==> src/rtl/display_pkg.sv <==
// Shared constants for the display arbiter: segment codes (active-low
// {a,b,c,d,e,f,g}) and FSM state encodings.
package display_pkg;

  typedef enum logic {
    ST_IDLE = 1'b0,
    ST_SHOW = 1'b1
  } state_e;

  localparam logic [6:0] SEG_BLANK = 7'h7F;

  localparam logic [6:0] SEG_CODES [16] = '{
    7'h01, 7'h4F, 7'h12, 7'h06, 7'h4C, 7'h24, 7'h20, 7'h0F,
    7'h00, 7'h04, 7'h08, 7'h60, 7'h31, 7'h42, 7'h30, 7'h38
  };

endpackage

==> src/rtl/hex_to_seg7.sv <==
// Purely combinational hex nibble to active-low 7-segment pattern decoder.
module hex_to_seg7
  import display_pkg::*;
(
  input  logic [3:0] nibble,
  output logic [6:0] seg
);

  assign seg = SEG_CODES[nibble];

endmodule

==> src/rtl/display_arbiter.sv <==
// Round-robin sharing of the 4-digit display with minimum dwell per grant,
// plus the free-running scan strobe. Optional: LEADING_ZERO_BLANK_EN.
module display_arbiter
  import display_pkg::*;
#(
  parameter int NUM_REQ      = 4,
  parameter int DWELL_CYCLES = 50_000_000,
  parameter int SCAN_DIV     = 50_000
) (
  input  logic                   clk,
  input  logic                   rst_n,
  input  logic [NUM_REQ-1:0]     req,
  input  logic [16*NUM_REQ-1:0]  req_data,
  output logic [NUM_REQ-1:0]     ack,
  output logic                   busy,
  output logic [2:0]             grant_id,
  output logic [27:0]            seg_word,
  output logic                   scan_tick
);

  localparam int DW = (DWELL_CYCLES > 1) ? $clog2(DWELL_CYCLES) : 1;
  localparam int SW = $clog2(SCAN_DIV);

  state_e             state_q, state_d;
  logic [NUM_REQ-1:0] ack_q, ack_d;
  logic [2:0]         grant_id_q, grant_id_d;
  logic [27:0]        seg_word_q, seg_word_d;
  logic [DW-1:0]      dwell_q, dwell_d;
  logic [SW-1:0]      scan_q, scan_d;

  logic [NUM_REQ-1:0] eligible;
  logic               win_valid;
  logic [2:0]         win_id;
  logic [15:0]        win_data;
  logic [6:0]         digit_raw [4];
  logic [27:0]        seg_dec;
  logic               capture;

  // A source still seeing its ack is masked so a held req is not re-captured.
  assign eligible = req & ~ack_q;

  always_comb begin
    win_valid = 1'b0;
    win_id    = grant_id_q;
    win_data  = '0;
    for (int k = 1; k <= NUM_REQ; k++) begin
      for (int i = 0; i < NUM_REQ; i++) begin
        if (!win_valid && eligible[i] && (i == (int'(grant_id_q) + k) % NUM_REQ)) begin
          win_valid = 1'b1;
          win_id    = 3'(i);
          win_data  = req_data[16*i +: 16];
        end
      end
    end
  end

  for (genvar d = 0; d < 4; d++) begin : g_dec
    hex_to_seg7 u_hex (
      .nibble (win_data[4*d +: 4]),
      .seg    (digit_raw[d])
    );
  end

  always_comb begin
    seg_dec = {digit_raw[3], digit_raw[2], digit_raw[1], digit_raw[0]};
`ifdef LEADING_ZERO_BLANK_EN
    if (win_data[15:12] == 4'h0) begin
      seg_dec[27:21] = SEG_BLANK;
      if (win_data[11:8] == 4'h0) begin
        seg_dec[20:14] = SEG_BLANK;
        if (win_data[7:4] == 4'h0) seg_dec[13:7] = SEG_BLANK;
      end
    end
`endif
  end

  always_ff @(posedge clk or negedge rst_n) begin
    if (!rst_n) begin
      state_q    <= ST_IDLE;
      ack_q      <= '0;
      grant_id_q <= 3'(NUM_REQ - 1);
      seg_word_q <= '1;
      dwell_q    <= '0;
      scan_q     <= '0;
    end else begin
      state_q    <= state_d;
      ack_q      <= ack_d;
      grant_id_q <= grant_id_d;
      seg_word_q <= seg_word_d;
      dwell_q    <= dwell_d;
      scan_q     <= scan_d;
    end
  end

  // Capture on an idle edge or on dwell expiry, back-to-back with no bubble.
  always_comb begin
    state_d    = state_q;
    ack_d      = '0;
    grant_id_d = grant_id_q;
    seg_word_d = seg_word_q;
    dwell_d    = dwell_q;
    scan_d     = (scan_q == SW'(SCAN_DIV - 1)) ? '0 : scan_q + 1'b1;
    capture    = 1'b0;
    case (state_q)
      ST_IDLE: capture = win_valid;
      ST_SHOW: begin
        if (dwell_q == '0) begin
          capture = win_valid;
          if (!win_valid) state_d = ST_IDLE;
        end else begin
          dwell_d = dwell_q - 1'b1;
        end
      end
      default: state_d = ST_IDLE;
    endcase
    if (capture) begin
      state_d    = ST_SHOW;
      ack_d      = NUM_REQ'(1) << win_id;
      grant_id_d = win_id;
      seg_word_d = seg_dec;
      dwell_d    = DW'(DWELL_CYCLES - 1);
    end
  end

  always_comb begin
    busy      = (state_q == ST_SHOW);
    scan_tick = (scan_q == SW'(SCAN_DIV - 1));
    ack       = ack_q;
    grant_id  = grant_id_q;
    seg_word  = seg_word_q;
  end

endmodule

==> config.mk <==
export PLATFORM = asap7
export DESIGN_NAME = display_arbiter
export DESIGN_NICKNAME = d
export VERILOG_FILES = /design/src/rtl/display_pkg.sv /design/src/rtl/hex_to_seg7.sv /design/src/rtl/display_arbiter.sv
export SDC_FILE = /design/constraint.sdc
export NUM_CORES = 1
export LEC_CHECK = 0
export ABC_AREA = 1
export BUFFER_PORTS_ARGS = -buffer_cell BUFx2_ASAP7_75t_R
export CAP_MARGIN = 20
export CELL_PAD_IN_SITES_DETAIL_PLACEMENT = 0
export CELL_PAD_IN_SITES_GLOBAL_PLACEMENT = 1
export CORE_UTILIZATION = 47
export CORNER = TC
export DETAILED_ROUTE_END_ITERATION = 7
export GPL_TIMING_DRIVEN = 0
export HOLD_SLACK_MARGIN = 15.0
export PLACE_DENSITY = 0.94
export SETUP_SLACK_MARGIN = 5.0
export SLEW_MARGIN = 20
export SYNTH_ARGS = -nofsm -noshare
export SYNTH_HDL_FRONTEND = slang
export SYNTH_HIERARCHICAL = 1
export SYNTH_MINIMUM_KEEP_SIZE = 0
export SYNTH_SLANG_ARGS = --single-unit
==> constraint.sdc <==
# times in ps, capacitances in fF
create_clock -name clk -period 980 [get_ports clk]
set_input_delay 49 -clock clk [delete_from_list [all_inputs] [get_ports clk]]
set_output_delay 49 -clock clk [all_outputs]
set_load 2 [all_outputs]
=== Word-level counts from Yosys, hierarchy flattened ===
Memories as Yosys holds them, arrays and structs flattened. A register that Yosys moved wholly into a read port is not among the register bits.
Cells that the tools add are included.
Widths: inputs -> output; s select.

* Register bits after elaboration: 50
* Bits in read-only memories: 448
* Output and inout bits: 37
* Word-level logic and storage cells: 161
* Memories kept: 4

* $add $sub $neg: 6
* Equality and inequality tests: 14
* Shift-type cells: 1
* Mux-type cells: 59
* Bitwise logic cells: 11
* Reductions and logical operators: 61

{| class="wikitable"
|+ Memory list
! memory !! words !! bits a word !! read ports !! clocked after Yosys merged registers in !! write ports !! line !! RTL
|-
| (name not given) || 16 || 7 || 1 || 1 || 0 || hex_to_seg7.sv:9 || <nowiki>assign seg = SEG_CODES[nibble];</nowiki>
|-
| (name not given) || 16 || 7 || 1 || 1 || 0 || hex_to_seg7.sv:9 ||
|-
| (name not given) || 16 || 7 || 1 || 1 || 0 || hex_to_seg7.sv:9 ||
|-
| (name not given) || 16 || 7 || 1 || 1 || 0 || hex_to_seg7.sv:9 ||
|}

{| class="wikitable"
|+ Operators by type and width
! cell !! number
|-
| $mux 16 || 17
|-
| $logic_not 32->1 || 4
|-
| $mux 26 || 3
|-
| $mux 3 || 16
|-
| $logic_and 1x1->1 || 31
|-
| $logic_not 26->1 || 1
|-
| $sub 26x1->26 const B || 1
|-
| $eq 3x3->1 const A || 8
|-
| $mux 1 || 21
|-
| $not 4->5 || 4
|-
| $logic_not 1->1 || 19
|-
| $add 16x1->16 const B || 1
|-
| $eq 16x16->1 const B || 1
|-
| $eq 2x3->1 const A || 4
|-
| $reduce_or 2->1 || 4
|-
| $add 2x1->2 const B || 2
|-
| $add 2x2->2 const B || 2
|-
| $and 1x1->1 const A || 4
|-
| $and 4x4->4 || 1
|-
| $mux 4 || 1
|-
| $not 4->4 || 1
|-
| $shl 1x3->4 const A || 1
|-
| $ne 2x2->1 const B || 1
|-
| $pmux 1 s2 || 1
|-
| 3 further kinds || 3
|}

=== Logic depth before layout (Yosys ltp) ===
Gate-level depths: netlist (run 1).

* Depth in word-level cells: 70
* Mapped depth: 23
* Gate-level depth less buffers: 20

=== Hierarchy ===
Netlist (run 1), hierarchy kept.

{| class="wikitable"
|+ By module, submodules not included
! module !! instances !! cells an instance !! area each (um2) !! sequential area each (um2)
|-
| display_arbiter || 1 || 577 || 75.801 || 29.568
|-
| hex_to_seg7 (g_dec[1].u_hex ...) || 2 || 39 || 4.301 || 0.000
|-
| hex_to_seg7 (g_dec[3].u_hex) || 1 || 38 || 4.316 || 0.000
|-
| hex_to_seg7 (g_dec[0].u_hex) || 1 || 34 || 3.922 || 0.000
|}

=== Worst setup path before layout (run 1) ===
No wires, ideal clock.

* Path type: reg-to-reg
* Start: reg grant_id_q[0] (netlist: grant_id[0])
* End: reg seg_word_q[3] (netlist: seg_word[3])
* Setup time: 19.0 ps
* Arrival: 492.6 ps
* Required time: 961.0 ps
* Slack: 468.4 ps
* Stages on the path, launching flop included: 24
* Path through: DFFASRHQNx1 -> BUFx6f -> NOR2x2 -> NAND2x2 -> INVx2 -> NOR2x1 -> NAND3x1 -> NOR3x1 -> NAND2x2 -> NOR2x2 -> NAND2x2 -> NAND2x2 -> NOR2x2 -> NAND2x1 -> NAND2x1 -> BUFx3 -> AOI21x1 -> NAND2x1 -> BUFx6f -> INVx5 -> OAI21x1 -> NAND3x2 -> NAND2x2 -> AO21x1

* Elaborated cells on any way between the ends: 109
* Classes of those cells: add/sub (4); eq/ne (12); mux (34); bitwise (5); reduce/logical (54)

{| class="wikitable"
|+ RTL lines
! item !! line !! RTL
|-
| start: declaration || display_arbiter.sv:26 || <nowiki>logic [2:0] grant_id_q, grant_id_d;</nowiki>
|-
| start signal: assignment || display_arbiter.sv:81 || <nowiki>grant_id_q <= 3'(NUM_REQ - 1);</nowiki>
|-
| start signal: assignment || display_arbiter.sv:88 || <nowiki>grant_id_q <= grant_id_d;</nowiki>
|-
| $add 2x1->2 || display_arbiter.sv:48 || <nowiki>if (!win_valid && eligible[i] && (i == (int'(grant_id_q) + k) % NUM_REQ)) begin</nowiki>
|-
| $reduce_or 2->1 (no source line) || - ||
|-
| $and 1x1->1 (no source line) || - ||
|-
| $logic_not 32->1 || display_arbiter.sv:48 ||
|-
| $logic_and 1x1->1 || display_arbiter.sv:48 ||
|-
| $mux 1 || display_arbiter.sv:48 ||
|-
| $logic_not 1->1 || display_arbiter.sv:48 ||
|-
| $logic_and 1x1->1 (2 in a row) || display_arbiter.sv:48 ||
|-
| (+49 left out) || - ||
|-
| $logic_not 1->1 || display_arbiter.sv:48 ||
|-
| $logic_and 1x1->1 (2 in a row) || display_arbiter.sv:48 ||
|-
| $mux 1 || display_arbiter.sv:48 ||
|-
| $logic_not 1->1 || display_arbiter.sv:48 ||
|-
| $logic_and 1x1->1 (2 in a row) || display_arbiter.sv:48 ||
|-
| $mux 16 * || display_arbiter.sv:48 ||
|-
| via win_data[2] || display_arbiter.sv:34 || <nowiki>logic [15:0] win_data;</nowiki>
|-
| $not 4->5 (implied by the code) * || hex_to_seg7.sv:9 ||
|-
| end: declaration || display_arbiter.sv:27 || <nowiki>logic [27:0] seg_word_q, seg_word_d;</nowiki>
|}

Mark *: on every way through the listed nets, which the timed path passes. The rest lies on a longest branch.
A chain may end at the register's enable or synchronous reset.

=== Worst setup path in the final report (run 1) ===
Same ends and word-level chain as after synthesis.

==> flow_metrics.py, run 1 <==
metrics = {
    "synth": {
        "yosys_most_used_dff": "DFFASRHQNx1",
        "syn_area_per_cell_sq_um": 0.1274,
        "yosys.cell_types.count": 41,
        "yosys_warnings": 36,
        "synth-async-reset-ratio_pct": 100.0,
        "synthTopCellsByArea": "DFFASRHQNx1 32%, NOR2x1 8.3%, NAND2x1 7.0%, OAI21x1 6.0%, AO21x1 5.7%",
        "syn_area_sq_um": 92.64,
        "yosys_register_bits": 78,
        "synth-seq-area-share_pct": 31.92,
        "netlist_instances": 727,
        "netlist.area_leader.share_pct": 31.92,
        "synth_top_area_cell": "DFFASRHQNx1",
    },
    "power_and_ir_drop": {
        "swShare_pct": 36.96,
        "combPwrFrac_pct": 32.0,
        "pwr-share-seq_pct": 37.1,
        "p_leak_nw": 90.89,
        "clkPwrFrac_pct": 30.9,
        "peakVddDrop_uv": 567.5,
        "internal_power_mw": 0.1180,
        "power-per-cell-area_mw_per_mm2": 1715,
        "p_switching_mw": 0.06921,
    },
    "sta": {
        "hold_violations": 0,
        "holdWs_ps": 20.30,
        "rsz0062_at_grt": "false",
        "period_share_pct": 57.09,
        "final_max_slew_viol_count": 0,
        "setup_viol": 0,
        "worstMarginPinSlew_ps": 84.03,
        "fin_worst_skew_ps": 4.712,
        "slew_headroom_pct": 73.74,
        "post-route-min-period_ps": 559.5,
        "fmax_mhz": 1787,
        "tns_ps": 0,
    },
    "grt": {
        "grt_max_degree": 31,
        "grtUsageTotal_pct": 8.493,
        "grt_pass1_vias": 6269,
        "grt_pass1_wl_microns": 2910,
        "grt_overflow": 0,
    },
    "worst_setup_path": {
        "worst-endpoint-required_ps": 1028,
        "worstSetupEndpoint": "seg_word[3]",
        "worstSetupPathType": "reg2reg",
        "crit_fanout": 10,
        "cp-end-kind": "flop",
        "crit_arrival_ps": 608,
        "reg2reg_slack_ps": 421,
        "reg2reg_from": "grant_id[0]",
        "r2r_cells": 23,
        "worstSetupStartpointType": "flop",
        "critPathLaunch": "grant_id[0]",
        "reg2reg_to": "seg_word[3]",
    },
    "clock_network": {
        "clk_latency_ps": 64,
        "cts_buffer_depth": 2,
        "clock-sinks": 78,
        "cts_root_buffer": "BUFx4",
        "post_cts_resized": 0,
        "numCtsBuffers": 9,
        "ctsHoldBuffers": 3,
        "postCtsSetupBuffers": 0,
        "htreeDepth": 3,
        "cts_tree": "done",
        "cts.clk_slew.worst_paths_ps": 26,
    },
    "floorplanning": {
        "fp.dieH_microns": 16.04,
        "initial_utilization_pct": 48.10,
        "io_pins": 107,
        "core_area_sq_um": 192.6,
        "die_x_microns": 16.04,
        "dieArea_sq_um": 257.3,
        "std_cell_rows": 51,
    },
    "finish": {
        "most-common-layout-cells": "114 x BUFx2, 99 x INVx1, 88 x NOR2x1",
        "syn_to_final_growth_pct": 17.85,
        "nFillCells": 1079,
        "final_area_sq_um": 109.2,
        "layout_commonest_cell": "BUFx2",
        "seq_area_sq_um": 29.57,
        "multi_input_area_sq_um": 53.10,
        "drive_gt1_share_pct": 28.25,
        "final_nets": 996,
        "n_antenna_cell": 0,
    },
    "detailed_routing": {
        "routedWlPerCell_microns": 1.703,
        "wl_microns": 1759,
        "drc": 0,
        "num_vias": 6578,
        "drt-initial-drc-count": 91,
        "first_pass_iters": 3,
        "postRouteAntennaNets": 0,
        "viasPerCell": 6.368,
    },
    "placement": {
        "dp_hpwl_microns": 1445,
        "gp_congestion": 0.5553,
        "dpl_cell_area_sq_um": 107.4,
        "io_buffers": 106,
    },
    "run_status": {
        "status": "complete, no violations",
    },
    "hold_path": {
        "worstHoldPathType": "in2async",
    },
    "job": {
        "maxCapViolCount": 0,
    },
}
critical path, cell delays in order (launching register included):
cell,delay [ps]
DFFASRHQNx1,63
BUFx6f,28
NOR2x2,18
NAND2x2,15
INVx2,13
NOR2x1,16
NAND3x1,26
NOR3x1,25
NAND2x2,22
NOR2x2,23
NAND2x2,23
NAND2x2,16
NOR2x2,19
NAND2x1,19
NAND2x1,26
BUFx3,38
AOI21x1,15
NAND2x1,18
BUFx6f,25
INVx5,10
OAI21x1,23
NAND3x2,19
NAND2x2,15
AO21x1,18
worst min path at each step:
stage / slack (ps) / from / endpoint / cells after the start
finish: 20 / rst_n / seg_word[21] / 3
global route: 17 / rst_n / seg_word[21] / 3
CTS: 19 / rst_n / seg_word[21] / 3
detailed placement: 53 / scan_q[0] / scan_q[0] / 0
global placement: 52 / scan_q[0] / scan_q[0] / 0
floorplan: 22 / rst_n / grant_id[0] / 0
Yosys cell counts, types with 2 or more instances:
master / count
NOR3x1: 11
NAND3x1: 21
NAND2x1: 74
AO21x1: 60
BUFx12f: 2
INVx3: 4
NOR2x2: 7
INVx2: 9
OR3x1: 11
NOR2x1: 88
OA21x2: 11
AND5x1: 2
AOI21x1: 44
OAI22x1: 5
AO221x1: 3
NAND2x2: 15
INVx1: 99
AND4x1: 9
XOR2x1: 2
AOI22x1: 11
OAI21x1: 48
INVx8: 3
AND2x2: 33
BUFx3: 5
AND2x4: 2
AO22x1: 2
DFFASRHQNx1: 78
INVx6: 2
BUFx4f: 4
AND3x1: 20
INVx4: 2
XOR2x2: 11
BUFx6f: 14
XNOR2x2: 4
BUFx2: 5
routing by layer:
layer	up-vias	wire [microns]	GRT usage (%)
M7	-	0	0
M6	0	0	0
M5	0	45	2.307
M4	57	153	2.828
M3	313	878	17.43
M2	3558	681	18.79
M1	2650	-	-
registers in the layout, summed over array words and instances (netlist names):
signal	flops
seg_word	28
dwell_q	26
scan_q	16
ack	4
grant_id	3
busy	1
cells by family after synthesis:
family | Yosys count | share of synthesized area (%)
buffers and inverters | 150 | 10.72
xor gates and xnor gates | 17 | 2.975
DFF | 78 | 31.92
AOI/OAI and AO/OA | 185 | 21.92
other | 1 | 0.04721
and+or+nand+nor | 296 | 32.42
area by class of cell:
cell class / count / area share [%]
Tie cell: 78 / 3.125
Sequential cell: 78 / 27.08
Tap cell: 102 / 2.724
Inverter: 120 / 5.582
Multi-Input combinational cell: 498 / 48.64
Clock inverter: 5 / 0.3606
Buffer: 30 / 3.512
Timing Repair Buffer: 111 / 7.879
Clock buffer: 11 / 1.095
power by group through the flow:
stage | combinational [mW] | sequential [mW] | clock, mW
final | 0.0600 | 0.0695 | 0.0578
after global routing | 0.0631 | 0.0694 | 0.0615
after CTS | 0.0602 | 0.0695 | 0.0585
after detailed placement | 0.0599 | 0.0718 | 0
after global placement | 0.0587 | 0.0719 | 0
after floorplan | 0.0478 | 0.0718 | 0
per-stage QoR:
step	total power, mW	std cells	util, %	worst slack (ps)
floorplan	0.1196	804	-	468.4
global placement	0.1305	1012	55.41	429.7
detailed placement	0.1317	1014	55.75	425.6
CTS	0.1882	1033	56.69	420.6
global route	0.1940	1033	56.69	393.5
finish	0.1873	1033	56.69	420.5
(Power assumes the default switching activity.)
==> run 2: changes to the inputs <==
- CORE_UTILIZATION: 47 -> 46
- PLACE_DENSITY: 0.94 -> 0.93
- clock period: 980 -> 570 ps (I/O delays scaled with it)
==> run 2 against run 1 <==
Effect of this change: sequential cell count unchanged; register-to-register slack worse by 390 ps; clock skew grew 0.84 ps; clock-buffer cell count is the same; non-clock buffer count increased by 8; global-route usage decreased by 0.17 points; sequential share of layout area fell by 0.31 points; maximum frequency is 3.1% higher; hold slack better by 7.1 ps; clock power up 70%; sequential power up 71%; die area is 1.9% higher; critical endpoint is now seg_word[15]; highest routed layer unchanged.
==> flow_metrics.py, run 2 (synthesis results as in run 1) <==
metrics = {
    "worst_setup_path": {
        "worst-endpoint-required_ps": 616,
        "crit_arrival_ps": 588,
        "worstSetupStartpointType": "flop",
        "worstSetupPathType": "reg2reg",
        "crit_fanout": 8,
        "cp-end-kind": "flop",
    },
    "finish": {
        "drive_gt1_share_pct": 29.32,
        "most-common-layout-cells": "113 x BUFx2, 99 x INVx1, 88 x NOR2x1",
        "stdcell_count": 1042,
        "multi_input_area_sq_um": 53.54,
        "final_nets": 1005,
        "largest_reg_flops": 28,
        "syn_to_final_growth_pct": 19.20,
        "fin_util_pct": 55.59,
        "seq_area_sq_um": 29.57,
        "layout_commonest_cell": "BUFx2",
        "n_antenna_cell": 0,
        "nFillCells": 1103,
    },
    "floorplanning": {
        "fp.dieH_microns": 16.19,
        "initial_utilization_pct": 46.64,
        "io_pins": 107,
        "core_area_sq_um": 198.6,
        "std_cell_rows": 52,
        "die_x_microns": 16.19,
        "dieArea_sq_um": 262.1,
    },
    "sta": {
        "post-route-min-period_ps": 542.5,
        "rsz0062_at_grt": "false",
        "slew_headroom_pct": 61.38,
        "worstMarginPinSlew_ps": 123.6,
        "period_share_pct": 95.17,
        "setup_ws_ps": 27.52,
        "fmax_mhz": 1843,
        "fin_worst_skew_ps": 5.556,
        "tns_ps": 0,
        "setup_viol": 0,
        "hold_violations": 0,
        "final_max_slew_viol_count": 0,
    },
    "grt": {
        "grtUsageTotal_pct": 8.326,
        "grt_max_degree": 35,
        "busiest_layer": "M2",
        "m2_usage_pct": 18.71,
        "grt_pass1_vias": 6194,
        "grt_overflow": 0,
        "m4_usage_pct": 3.347,
        "grtUsagem3_pct": 16.78,
        "grt_pass1_wl_microns": 2891,
    },
    "placement": {
        "place_ws_ps": 17.50,
        "io_buffers": 106,
        "dp.cells": 1016,
        "gp_congestion": 0.5566,
        "dp_hpwl_microns": 1432,
    },
    "clock_network": {
        "htreeDepth": 3,
        "cts.clk_slew.worst_paths_ps": 26,
        "cts_buffer_depth": 2,
        "clk_latency_ps": 64,
        "cts_root_buffer": "BUFx4",
        "numCtsBuffers": 9,
        "cts_tree": "done",
        "clock-sinks": 78,
    },
    "detailed_routing": {
        "first_pass_iters": 3,
        "wl_microns": 1753,
        "drc": 0,
        "viasPerCell": 6.267,
        "drt-initial-drc-count": 173,
        "num_vias": 6530,
        "postRouteAntennaNets": 0,
        "routedWlPerCell_microns": 1.682,
    },
    "job": {
        "maxCapViolCount": 0,
    },
    "power_and_ir_drop": {
        "power-per-cell-area_mw_per_mm2": 2923,
        "power.total_mw": 0.3228,
        "p_leak_nw": 92.97,
        "peakVddDrop_uv": 1137,
    },
    "run_status": {
        "status": "complete, no violations",
    },
    "hold_path": {
        "worstHoldPathType": "in2async",
    },
}
## run 2: cell types whose count changed in the layout (fill, tap and decap cells not counted)
cell     delta
BUFx2       -1
BUFx3       +6
BUFx6f      +2
BUFx8       +1
INVx3       -1
INVx4       -1
NAND2x1     -5
NAND2x2     +6
## run 2: worst max-delay path, stage by stage (launching register included)
cell,delay [ps]
DFFASRHQNx1,64
BUFx6f,27
NOR2x2,19
NAND2x2,15
INVx2,14
NOR2x1,15
NAND3x1,26
NOR3x1,27
NAND2x2,22
NOR2x2,21
NAND2x2,21
NAND2x2,16
NOR2x2,20
NAND2x1,22
NAND2x2,26
BUFx3,29
NAND2x1,13
NAND3x1,16
BUFx4f,27
INVx3,17
XOR2x1,31
NOR2x2,11
AO21x1,18
## run 2: stage by stage
| step | area [sq um] | hold slack, ps |
|---|---|---|
| 2_1_floorplan | 96.01 | 1.832 |
| 6_report | 110.4 | 27.43 |
| 3_5_place_dp | 107.4 | 43.99 |
| 4_1_cts | 109.2 | 26.19 |
| 5_1_grt | 110.4 | 25.27 |
| 3_3_place_gp | 106.8 | 52.21 |
## run 2: final cells by class
class | instances | share of cell area (%)
sequential | 78 | 26.78
inverter | 120 | 5.519
clock inverter | 3 | 0.2112
multi-input combinational | 499 | 48.48
timing repair buffer | 119 | 8.463
tie | 78 | 3.090
clock buffer | 11 | 1.175
tap | 104 | 2.746
buffer | 30 | 3.538
## run 2: report_power, final
group / internal (mW) / total (mW) / leakage [nW] / switching [mW]
Sequential: 0.119 / 0.119 / 14.3 / 0
Clock: 0.0438 / 0.0985 / 1.88 / 0.0547
Combinational: 0.0433 / 0.105 / 76.8 / 0.0614
## run 2: timing repair
item / CTS / global route
hold buffers: 4 / 0
endpoints found under the hold margin: 24 / 0
setup buffers: 0 / 6
setup endpoints to repair: 0 / 23
gates resized for setup: 0 / 10
## run 2: final timing paths
| check | cells past startpoint | slack, ps | end | startpoint |
|---|---|---|---|---|
| hold / removal | 5 | 27 | dwell_q[15] | rst_n |
| max in group asynchronous | 5 | 450 | grant_id[1] | rst_n |
| min in group clk | 6 | 33 | seg_word[3] | req_data[3] |
| setup reg to reg | 22 | 28 | seg_word[15] | grant_id[0] |
| hold reg to reg | 0 | 55 | scan_q[0] | scan_q[0] |
| setup / recovery | 22 | 28 | seg_word[15] | grant_id[0] |
## run 2: metal layers
layer / wire length [microns] / part of all wire, %
M3: 858 / 49
M4: 169 / 9.6
M2: 683 / 39
M7: 0 / 0
M5: 42 / 2.4
M6: 0 / 0
